**config.mk**
```make
export PLATFORM = asap7
export DESIGN_NAME = norm_stream
export DESIGN_NICKNAME = d
export VERILOG_FILES = /design/src/rtl/norm_stream.sv
export SDC_FILE = /design/constraint.sdc
export NUM_CORES = 1
export LEC_CHECK = 0
export BUFFER_PORTS_ARGS = -buffer_cell BUFx2_ASAP7_75t_R
export CORE_MARGIN = 1.5
export CORE_UTILIZATION = 40
export CORNER = BC
export CTS_BUF_LIST = BUFx16f_ASAP7_75t_R
export DETAILED_ROUTE_END_ITERATION = 10
export SYNTH_ARGS = -nofsm -noshare
export SYNTH_HDL_FRONTEND = slang
export SYNTH_SLANG_ARGS = --single-unit
```
**constraint.sdc**
```tcl
# times in ps, capacitances in fF
create_clock -name clk -period 890 [get_ports clk]
set_clock_uncertainty 20 [all_clocks]
set_input_delay 89 -clock clk [delete_from_list [all_inputs] [get_ports clk]]
set_output_delay 89 -clock clk [all_outputs]
set_load 1 [all_outputs]
```
**src/rtl/norm_stream.sv**
```systemverilog
// Streaming L2 norm: accumulates squares of one frame of signed Q-format weights,
// then runs a digit-by-digit integer square root and presents a saturated norm.
module norm_stream #(
    parameter int N_WEIGHTS = 20,
    parameter int W         = 10,
    parameter int FRAC      = 5
) (
    input  logic                clk,
    input  logic                rst_n,
    input  logic                in_valid,
    output logic                in_ready,
    input  logic signed [W-1:0] in_data,
    output logic                out_valid,
    input  logic                out_ready,
    output logic signed [W-1:0] out_norm,
    output logic                out_sat,
    output logic                busy
);

    localparam int ACC_RAW = 2 * W + $clog2(N_WEIGHTS);
    localparam int ACC_W   = ACC_RAW + (ACC_RAW % 2);
    localparam int ROOT_W  = ACC_W / 2;
    localparam int REM_W   = ROOT_W + 3;
    localparam int CNT_W   = (N_WEIGHTS > 1) ? $clog2(N_WEIGHTS) : 1;
    localparam int IT_W    = $clog2(ROOT_W);
    localparam int MAX_POS = (1 << (W - 1)) - 1;

    if (FRAC >= W) begin : g_bad_frac
        $error("norm_stream: FRAC must be smaller than W");
    end

    typedef enum logic [1:0] {ACCUM, SQRT, OUT} state_t;

    state_t                  state, state_nx;
    logic [ACC_W-1:0]        acc;
    logic [ACC_W-1:0]        rad;
    logic [CNT_W-1:0]        cnt;
    logic [IT_W-1:0]         iter;
    logic [REM_W-1:0]        rem;
    logic [ROOT_W-1:0]       root;

    logic signed [2*W-1:0]   din_ext;
    logic signed [2*W-1:0]   sq_s;
    logic [ACC_W-1:0]        sq;
    logic                    last_beat;
    logic                    last_iter;
    logic [REM_W-1:0]        rem_shift;
    logic [REM_W-1:0]        trial;
    logic [REM_W-1:0]        rem_nx;
    logic [ROOT_W-1:0]       root_nx;

    // Squaring at 2W bits keeps (-2^(W-1))^2 = 2^(2W-2) exact and non-negative.
    assign din_ext   = (2*W)'(in_data);
    assign sq_s      = din_ext * din_ext;
    assign sq        = ACC_W'($unsigned(sq_s));
    assign last_beat = in_valid && (cnt == CNT_W'(N_WEIGHTS - 1));
    assign last_iter = (iter == IT_W'(ROOT_W - 1));

    assign in_ready  = (state == ACCUM);
    assign out_valid = (state == OUT);
    assign busy      = (state != ACCUM);

    // One restoring root step: bring down two radicand bits, try subtracting 4*root+1.
    always_comb begin
        rem_shift = {rem[REM_W-3:0], rad[ACC_W-1 -: 2]};
        trial     = {1'b0, root, 2'b01};
        rem_nx    = rem_shift;
        root_nx   = {root[ROOT_W-2:0], 1'b0};
        if (rem_shift >= trial) begin
            rem_nx  = rem_shift - trial;
            root_nx = {root[ROOT_W-2:0], 1'b1};
        end
    end

    always_ff @(posedge clk or negedge rst_n) begin
        if (!rst_n) begin
            state <= ACCUM;
        end else begin
            state <= state_nx;
        end
    end

    always_comb begin
        state_nx = state;
        case (state)
            ACCUM:   if (last_beat) state_nx = SQRT;
            SQRT:    if (last_iter) state_nx = OUT;
            OUT:     if (out_ready) state_nx = ACCUM;
            default: state_nx = ACCUM;
        endcase
    end

    always_ff @(posedge clk or negedge rst_n) begin
        if (!rst_n) begin
            acc      <= '0;
            cnt      <= '0;
            rad      <= '0;
            rem      <= '0;
            root     <= '0;
            iter     <= '0;
            out_norm <= '0;
            out_sat  <= 1'b0;
        end else begin
            case (state)
                ACCUM: begin
                    if (last_beat) begin
                        rad  <= acc + sq;
                        acc  <= '0;
                        cnt  <= '0;
                        rem  <= '0;
                        root <= '0;
                        iter <= '0;
                    end else if (in_valid) begin
                        acc <= acc + sq;
                        cnt <= cnt + 1'b1;
                    end
                end
                SQRT: begin
                    rad  <= rad << 2;
                    rem  <= rem_nx;
                    root <= root_nx;
                    iter <= iter + 1'b1;
                    // The root is in Q.FRAC already; only clipping to the signed range remains.
                    if (last_iter) begin
                        if (root_nx > ROOT_W'(MAX_POS)) begin
                            out_norm <= W'(MAX_POS);
                            out_sat  <= 1'b1;
                        end else begin
                            out_norm <= root_nx[W-1:0];
                            out_sat  <= 1'b0;
                        end
                    end
                end
                default: ;
            endcase
        end
    end

endmodule

```
==> impl.org, run 1 <==
** Run status
- Result of the run :: completed

** Critical path
- STA classifies the critical path endpoint as a register.
- Category of the worst setup path launch point :: input pin
- Worst EP required :: 894 ps
- The number of cells on the worst reg-to-reg path is 18.
- CP arrival :: 787 ps
- Slack of the worst reg-to-reg path :: 384 ps
- Critical R2R Capture :: acc[25]
- Classification of the worst setup path :: input pin to register
- In this run the worst path has a maximum fanout of 21.
- Startpoint of the lowest-slack register-to-register path :: acc[0]

** Floorplanning
- Num ports :: 28
- The die covers 475 um^2.
- From left edge to right edge, the die measures 21.8 um.
- Vertical die dimension :: 21.8 um
- Core area :: 349 um^2
- Initial core utilization :: 40.5%
- Row count :: 69

** Logic synthesis
- Of the synthesized area, sequential elements account for 26.8%.
- Synthesized instance count :: 1061
- Counting flops and latches in the post-synthesis netlist gives 100.
- Sorting the synthesized cells by area gives the leading types as DFFASRHQNx1 (27%), FAx1 (9.1%), XNOR2x2 (8.4%), INVx1 (5.1%), AND2x2 (4.3%).
- Share of the synthesized area in the top cell type :: 26.8%
- For this run, the number of Yosys warnings is 1.
- The average instance in the mapped netlist occupies 0.133 um^2.
- Cell area after synthesis :: 141 um^2
- Cell variety after synth :: 49
- In the post-synthesis netlist, the cell with the most instances is INVx1.
- DFFASRHQNx1 takes more of the synthesized area than any other cell.
- By count the netlist is led by INVx1 (164), DFFASRHQNx1 (100), XNOR2x2 (74), AND2x2 (70), FAx1 (63).
- Counting flops with an async set or reset pin after synthesis yields a share of 100%.
- Primary flip-flop cell chosen by synthesis mapping :: DFFASRHQNx1

** Global route
- Total global routing overflow :: 0
- Global routing used 6.61% of the available tracks across all layers.
- First-pass GRT wire length :: 4280 um
- Maximum number of pins on one net before global-route repair :: 59
- The via count of the first global-routing pass is 8539.

** Detailed routing
- Pre-Repair DR Iteration Count :: 4
- For this block, the routed nets add up to 2590 um of wire.
- After detailed routing, the wire length on M2 is 1100 um.
- The routed design uses 133 um of M4 wire.
- Remaining antenna violation count :: 0
- In this run, the number of DRC markers left after iteration 0 of detailed routing was 261.
- For this block, the via count after detailed routing is 9439.
- # DRC :: 0
- In the detailed route, the total length drawn on M3 is 1310 um.
- Drt via density :: 7.33
- After detailed routing, the average wire length per cell comes to 2.01 um.

** Clocking
- Hold repair after CTS inserted 0 buffers.
- Root Driver :: BUFx16f
- Number of buffers created by CTS :: 9
- Counting along the longest clock path gives a buffer depth of 2.
- Total clock sinks :: 100
- After clock tree synthesis, the repair step resized 0 gates.
- Clock tree from TritonCTS :: done
- Post-CTS repair timing setup buffer count :: 0
- CTS H-tree lvls :: 3
- After clock tree synthesis, the clock-pin slew on the worst setup and hold paths is 10 ps.
- Clock latency on the worst-skew pair :: 40 ps

** STA
- Total count of hold-check failures in the final report :: 0
- Setup repair after global routing left no endpoint under its margin.
- Maximum operating frequency :: 1280 MHz
- The max-slew violation total from the final report came to 0.
- Headroom to the max-slew limit :: 28.5%
- Share of the clock period used by the worst path :: 88.0%
- For the final routed database, the setup TNS stands at 0 ps.
- The clock period could shrink to 783 ps.
- At the pin with the least slew margin, the transition time is 229 ps.
- Setup violations remaining at the end of the flow were counted as 0.

** Cells and area
- Antenna diode count :: 0
- Area growth, synth to finish :: 6.94%
- In the final layout, flip-flops and latches occupy 37.9 um^2.
- Multi-input logic area :: 91.8 um^2
- Number of fillers in the final layout :: 1751
- For this run, the post-layout net count is 1222.
- Fraction of final layout cells with drive strength greater than 1 :: 30.3%

** Flow run
- The tool flagged a number of max-cap violations equal to 0.

** Worst hold path
- The startpoint identified for the worst hold timing path is acc[4].
- Class of the most critical hold timing path :: register to register
- Along the worst hold path, the cell count comes to 1.
- Hold EP :: acc[4]

** Placement
- Input and output buffers added on the ports amount to 26.
- DPL Wire Length :: 1950 um
- GPL Wtd Cong :: 0.562
==> metrics by stage <==
step	hold WS, ps	utilization [%]	area, um^2	cells	setup slack, ps
3_5_place_dp	18.0	42.3	148	1272	70.4
5_1_grt	19.0	43.3	151	1288	85.6
3_3_place_gp	17.7	42.3	148	1272	83.8
4_1_cts	18.2	43.3	151	1288	110
6_report	17.9	43.3	151	1288	107
2_1_floorplan	16.8	-	146	1160	105
==> critical path, stage by stage <==
cell	delay [ps]
BUFx2	34
XNOR2x2	32
XNOR2x2	26
NAND2x1	14
INVx1	32
FAx1	53
FAx1	61
FAx1	28
INVx1	15
FAx1	71
XNOR2x2	37
OR3x1	20
OR3x1	20
AO32x1	25
XOR2x2	34
XNOR2x2	28
AND2x2	16
AO21x1	20
AO221x1	25
OA211x2	37
AND2x4	23
NAND2x1	14
AO221x2	23
==> placed cells by master (no fill, tap or decap), drive strengths merged, types with 3 or more instances in the layout <==
cell and count:
OR4 7, OAI21 28, AOI21 11, TIEHI 100, OR2 15, AND5 3, DFFASRHQN 100, NAND3 3
OR3 33, OA22 7, OA21 26, MAJ 39, OA222 7, AOI221 5, AO21 59, AO32 29
AND2 71, AO22 6, NAND2 57, OAI22 21, INV 172, XNOR2 77, OA211 18, FA 63
AND3 39, AOI22 12, AO211 5, AOI211 6, BUF 38, XOR2 30, AO221 9, NOR2 27
AND4 17, AO31 4
==> worst max-delay path by stage <==
stage               startpoint  endpoint  slack (ps)
floorplan           in_data[9]   acc[25]         105
global placement    in_data[2]   acc[25]          84
detailed placement  in_data[2]   acc[25]          70
CTS                 in_data[2]   acc[25]         110
global route        in_data[2]   acc[25]          86
finish              in_data[2]   acc[25]         107
==> kinds of logic (layout without fill, tap and decap cells) <==
| logic type | count (synthesis) | in the layout | share of synthesized area, % |
|---|---|---|---|
| fa+ha+maj | 102 | 102 | 12.7 |
| buf+inv | 220 | 210 | 8.10 |
| flops | 100 | 100 | 26.8 |
| other cells | 2 | 101 | 0.0619 |
| simple gates | 275 | 275 | 17.7 |
| compound gates | 255 | 255 | 22.4 |
| xor+xnor | 107 | 107 | 12.2 |
==> per-layer routing <==
metal / up-vias / track usage [%] / part of all wire [%]
M7: - / 0 / 0
M6: 0 / 0 / 0
M5: 0 / 1.02 / 1.4
M4: 28 / 1.10 / 5.1
M3: 323 / 13.3 / 51
M2: 5565 / 16.6 / 43
M1: 3523 / - / -
==> registers in the layout (all words and copies together) (netlist names) <==
register	count
acc	26
rad	26
rem	14
root	13
out_norm	9
cnt	5
iter	4
state	2
out_sat	1
==> cell type report <==
type | instances | share of cell area [%]
tie cells | 101 | 2.92
clock inverters | 7 | 0.405
multi-input cells | 739 | 60.8
inverters | 165 | 4.79
repair buffers | 29 | 1.43
clock buffers | 9 | 1.91
flip-flops and latches | 100 | 25.1
well taps | 138 | 2.66
Power of run 1 is not shown: default switching activity piles up to over one toggle a cycle in this logic, so the estimate is an artifact.
==> run 2: changes to the inputs <==
--- a/config.mk
+++ b/config.mk
@@ -6,11 +6,13 @@
 export NUM_CORES = 1
 export LEC_CHECK = 0
 export BUFFER_PORTS_ARGS = -buffer_cell BUFx2_ASAP7_75t_R
+export CAP_MARGIN = 5
 export CORE_MARGIN = 1.5
 export CORE_UTILIZATION = 40
 export CORNER = BC
 export CTS_BUF_LIST = BUFx16f_ASAP7_75t_R
 export DETAILED_ROUTE_END_ITERATION = 10
+export PLACE_DENSITY = 0.71
 export SYNTH_ARGS = -nofsm -noshare
 export SYNTH_HDL_FRONTEND = slang
 export SYNTH_SLANG_ARGS = --single-unit
==> constraint.sdc (replaced) <==
# times in ps, capacitances in fF
create_clock -name clk -period 680 [get_ports clk]
set_clock_uncertainty 20 [all_clocks]
set_input_delay 68 -clock clk [delete_from_list [all_inputs] [get_ports clk]]
set_output_delay 68 -clock clk [all_outputs]
set_load 1 [all_outputs]
==> run 2 against run 1 <==
  * Die area unchanged
  * Utilization is 4.2 points higher
  * First-iteration DRC count down 6.5%
  * Via count is 5.1% higher
==> impl.org, run 2 (same netlist as run 1, synthesis figures left out) <==
** STA
- Headroom to the max-slew limit came out at 33.9%.
- Hold is met by 18.6 ps.
- Maximum operating frequency :: 1520 MHz
- Setup violations remaining at the end of the flow were counted as 0.
- Worst slew pin tran :: 212 ps
- Share of the clock period used by the worst path :: 97.0%
- Total negative setup slack :: 0 ps
- Min cycle time layout :: 659 ps
- Final Slew Violations :: 0
- Total count of hold-check failures in the final report :: 0

** Detailed routing
- Drt via density :: 6.90
- Remaining antenna violation count :: 0
- Post-DR wirelength/cell :: 1.76 um
- The first detailed-routing pass took 4 iterations.
- After detailed routing, the number of remaining DRC violations is 0.
- After detailed routing, the wire length on M2 is 953 um.
- Routed M4 length :: 168 um
- Routed wl M3 :: 1370 um
- For this block, the initial DRC count from the detailed router was 244.
- Via Count :: 9922
- The routed design has 2530 um of wire.
- Signal routing reaches up to M5.

** Clocking
- Worst-path clk slew :: 11 ps
- TritonCTS built the clock tree.
- Counting every sink on the clock net gives 100.
- CTS H-tree lvls :: 3
- In this run, CTS created clock tree buffers numbering 9.
- Buffer levels on the longest clock path :: 2
- Root Driver :: BUFx16f
- The later pin in the worst-skew pair is clocked with a latency of 40 ps.

** Floorplanning
- During I/O placement, the number of pins put on the boundary was 28.
- Overall die width :: 21.8 um
- The initialized floorplan defines 69 standard-cell rows.
- The floorplan step defined a core boundary enclosing 349 um^2.
- The floorplan step set the die height to 21.8 um.
- The die covers 475 um^2.
- Initial core utilization :: 40.5%

** Critical path
- In this run the worst path has a maximum fanout of 6.
- STA classifies the critical path endpoint as a register.
- The worst setup path is launched from an input pin.
- CP arrival :: 661 ps
- The critical path starts at in_data[3].
- Worst EP required :: 682 ps
- The worst register-to-register path has a depth of 18.
- The critical path is of the input pin to register type.
- Startpoint of the lowest-slack register-to-register path :: acc[0]

** Cells and area
- 0 antenna diodes ended up in the layout.
- Area growth, synth to finish :: 17.3%
- Count of nets after finishing :: 1371
- The largest registers in the layout are acc (26), rad (26), rem (14).
- Leading cell type in the layout, fill and taps excluded :: INVx1
- After filler insertion, the fill cell instance count of the layout stands at 1701.
- Once layout is complete, the utilization of the core stands at 47.5%.
- The post-route netlist has 39.0% of its cells at a drive strength greater than 1.
- Commonest non-fill, non-tap cells in the layout :: INVx1 (162), BUFx3 (148), DFFASRHQNx1 (100), TIEHIx1 (100), XNOR2x2 (74)
- With fillers left out, the area of the finished cells amounts to 166 um^2.

** Worst hold path
- Class of the most critical hold timing path :: register to register
- Number of cells on the worst hold path :: 1
- The worst hold path begins at out_norm[7].

** Run status
- Result of the run :: completed

** Placement
- Total cell area at the placement stage :: 161 um^2
- DPL Wire Length :: 2040 um
- Input and output buffers added on the ports amount to 26.
- Routability-driven placement finished with a final weighted congestion of 0.561.

** Global route
- First-pass GRT wire length :: 4310 um
- Global routing used 6.50% of the available tracks across all layers.
- Total global routing overflow :: 0
- Number of global-route vias before repair :: 9411
- Maximum number of pins on one net before global-route repair :: 53

** Flow run
- Max-cap violations in this run came to 0.
## run 2: timing repair
item	CTS	global route
hold buffers	0	0
setup endpoints to repair	0	13
resized for setup	0	10
setup buffers	0	7
## run 2: cell type report
type                            instances  area (um^2)  share of cell area, %
Timing Repair Buffer                  178         15.8                   9.51
Clock inverter                          7         1.12                  0.677
Tie cell                              101         4.42                   2.67
Multi-Input combinational cell        739         92.3                   55.7
Tap cell                              138         4.02                   2.43
Clock buffer                            9         2.89                   1.74
Sequential cell                       100         37.9                   22.9
Inverter                              165         7.26                   4.38
## run 2: path summary, 6_finish.rpt
kind / to / slack [ps]
setup / recovery: rad[20] / 21
hold / removal: out_norm[7] / 19
setup reg to reg: rad[25] / 187
hold reg to reg: out_norm[7] / 19
max in group asynchronous: root[4] / 472
min in group asynchronous: rem[13] / 42
## run 2: metrics by stage
stage	cells	setup slack (ps)
5_1_grt	1437	-0.203
2_1_floorplan	1160	-42.9
6_report	1437	20.7
4_1_cts	1430	7.38
3_3_place_gp	1414	-24.0
3_5_place_dp	1414	-32.2
## run 2: layer usage
layer | track usage (%) | vias to the layer above
M7 | 0 | -
M6 | 0 | 0
M5 | 1.09 | 0
M4 | 0.896 | 29
M3 | 14.4 | 427
M2 | 14.8 | 5647
M1 | - | 3819
## run 2: critical path, stage by stage
cell and delay, ps:
BUFx3 14, XNOR2x2 23, XNOR2x2 28, NAND2x2 11, INVx2 10, BUFx6f 14, FAx1 43, FAx1 53
FAx1 23, INVx1 12, FAx1 55, BUFx3 22, XOR2x2 24, NAND2x1 9, OR4x1 24, AO21x2 23
OA211x2 27, OR3x1 25, AND2x4 16, AO21x1 19, AO221x1 25, OA211x2 35, BUFx3 19, XNOR2x2 20
AO21x1 13
Power of run 2 is left out for the same reason.
==> run 3: changes to the inputs <==
--- a/config.mk
+++ b/config.mk
@@ -13,6 +13,7 @@
 export CTS_BUF_LIST = BUFx16f_ASAP7_75t_R
 export DETAILED_ROUTE_END_ITERATION = 10
 export PLACE_DENSITY = 0.71
+export SETUP_SLACK_MARGIN = 50.0
 export SYNTH_ARGS = -nofsm -noshare
 export SYNTH_HDL_FRONTEND = slang
 export SYNTH_SLANG_ARGS = --single-unit
==> run 3 against run 2 <==
  * Worst setup slack better by 3.1 ps
  * Critical endpoint is now acc[25]
  * Critical path type unchanged
  * Wire length is 2.3% higher
  * Highest routed layer unchanged
  * Largest cell class unchanged
  * Cell count up 1.6%
  * Count of clock-buffer cells in the layout stayed put
==> impl.org, run 3 (same netlist as run 1, synthesis figures left out) <==
** Run status
- Result of the run :: completed

** Cells and area
- The net count of the finished layout is 1394.
- Multi-input logic area :: 92.6 um^2
- Final instance area :: 170 um^2
- Regs by FF count :: acc (26), rad (26), rem (14)
- The sequential cells in the finished layout cover a total of 37.9 um^2.
- Area growth, synth to finish :: 20.5%
- Number of fillers in the final layout :: 1649
- Leading cell type in the layout, fill and taps excluded :: INVx1
- 0 antenna diodes ended up in the layout.
- The post-route netlist has 40.3% of its cells at a drive strength greater than 1.
- In the layout the commonest cells are INVx1 (161), BUFx3 (160), DFFASRHQNx1 (100), TIEHIx1 (100), XNOR2x2 (74).
- The finished layout holds 1460 standard cells, fillers aside.

** Critical path
- CP arrival :: 660 ps
- The worst setup path is launched from an input pin.
- Critical Path End Type :: register
- Classification of the worst setup path :: input pin to register
- In this run the worst path has a maximum fanout of 7.
- Critical R2R Capture :: acc[25]
- For the worst setup path, the data required time is 684 ps.
- Worst setup startpoint :: in_data[8]
- The worst register-to-register path begins at acc[0].
- The worst register-to-register path has a depth of 18.
- In this run the worst setup path terminates at acc[25].
- Slack of the worst reg-to-reg path :: 184 ps

** STA
- Worst slew pin tran :: 224 ps
- The max-slew violation total from the final report is 0.
- Across all hold checks on the routed design, the worst slack comes to 18.6 ps.
- The worst path in the final design needs a cycle of 656 ps, including I/O delays and setup.
- Total negative setup slack :: 0 ps
- Share of the clock period used by the worst path :: 96.5%
- Headroom to the max-slew limit :: 30.0%
- Total count of hold-check failures in the final report :: 0
- Setup violations remaining at the end of the flow were counted as 0.
- Derived from the worst setup path, the maximum achievable clock frequency is 1520 MHz.
- Setup repair after global routing could not meet its margin everywhere.

** Global route
- Entering global routing, the biggest net connects 52 pins.
- The total overflow left after global routing is 0.
- The via count of the first global-routing pass came to 9404.
- First-pass GRT wire length :: 4340 um
- Global routing used 6.60% of the available tracks.

** Detailed routing
- Drt via density :: 6.86
- Dividing the detail-routed wire length by the instance count gives 1.77 um.
- The routed design uses 1400 um of M3 wire.
- Pre-Repair DR Iteration Count :: 4
- The first routing iteration left 203 violations.
- Detailed routing inserted a total of 10000 vias.
- # DRC :: 0
- In the detailed route, the total length drawn on M4 is 181 um.
- Summed over all layers, the routed wires come to 2590 um.
- Wire length on M2 :: 970 um
- Once detail routing completed, the nets flagged for antenna violations numbered 0.

** Clocking
- Clock tree from TritonCTS :: done
- The H-tree was split into 3 levels.
- Buffer levels on the longest clock path :: 2
- The cell sitting at the root of the clock tree is a BUFx16f.
- Clock-pin slew was measured on the worst setup and hold paths at 21 ps.
- Clock tree synthesis found a total of 100 sinks.
- Clock latency on the worst-skew pair :: 43 ps
- In this run, CTS created clock tree buffers numbering 9.

** Floorplanning
- The floorplan has 69 rows.
- The total area inside the core boundary comes to 349 um^2.
- Initial core utilization :: 40.5%
- The die covers 475 um^2.
- Overall die width :: 21.8 um
- Num ports :: 28
- The die is 21.8 um tall.

** Placement
- Once placement finished, the instance area stood at 161 um^2.
- GPL Wtd Cong :: 0.547
- Placed Instances :: 1413
- DPL Wire Length :: 2050 um
- Port bufs :: 26

** Flow run
- Max-cap violations in this run came to 0.

** Worst hold path
- Class of the most critical hold timing path :: register to register
==> run 3: through the flow <==
stage / util (%) / setup WS [ps]
after CTS: 48.1 / 12.6
final: 48.7 / 23.8
after global routing: 48.7 / 6.16
after floorplan: - / -42.6
after global placement: 46.1 / -32.3
after detailed placement: 46.1 / -37.1
==> run 3: layout make-up <==
class | count | area share (%)
multi-input combinational | 739 | 54.4
sequential | 100 | 22.3
timing repair buffer | 201 | 11.1
inverter | 165 | 4.30
tie | 101 | 2.60
tap | 138 | 2.36
clock buffer | 9 | 1.70
clock inverter | 7 | 1.26
==> run 3: timing repair <==
action,in CTS,in global routing
resized for setup,26,12
endpoints found under the setup margin,19,24
hold endpoints to repair,0,0
hold buffers,0,0
setup buffers,10,21
pin swaps,34,45
==> run 3: how the worst min path moves through the flow <==
| stage | startpoint | end | slack [ps] | depth (start not counted) |
|---|---|---|---|---|
| floorplan | rad[7] | rad[7] | 17 | 1 |
| global placement | acc[4] | acc[4] | 18 | 1 |
| detailed placement | out_norm[5] | out_norm[5] | 19 | 1 |
| CTS | out_norm[5] | out_norm[5] | 19 | 1 |
| global route | out_norm[6] | out_norm[6] | 20 | 1 |
| finish | out_norm[8] | out_norm[8] | 19 | 1 |
==> run 3: worst max-delay path, cell delays in order <==
cell     delay, ps
BUFx12f         10
AND2x4          15
BUFx6f          12
XNOR2x2         21
XNOR2x2         26
FAx1            36
INVx1           13
FAx1            43
FAx1            55
FAx1            54
AND2x2          25
MAJx2           20
OR3x1           19
AO32x1          26
XOR2x2          31
XNOR2x2         28
AND2x4          15
AO21x1          19
AO221x1         25
OA211x2         38
AND2x4          24
NAND2x2         11
AO221x2         21
==> run 3: layer usage <==
metal | vias to the layer above | share of wire, % | GRT usage (%)
M2 | 5720 | 37 | 15.4
M4 | 26 | 7.0 | 0.985
M7 | - | 0 | 0
M6 | 0 | 0 | 0
M5 | 0 | 1.2 | 1.03
M3 | 404 | 54 | 14.4
M1 | 3866 | - | -
Power of run 3 is left out for the same reason.
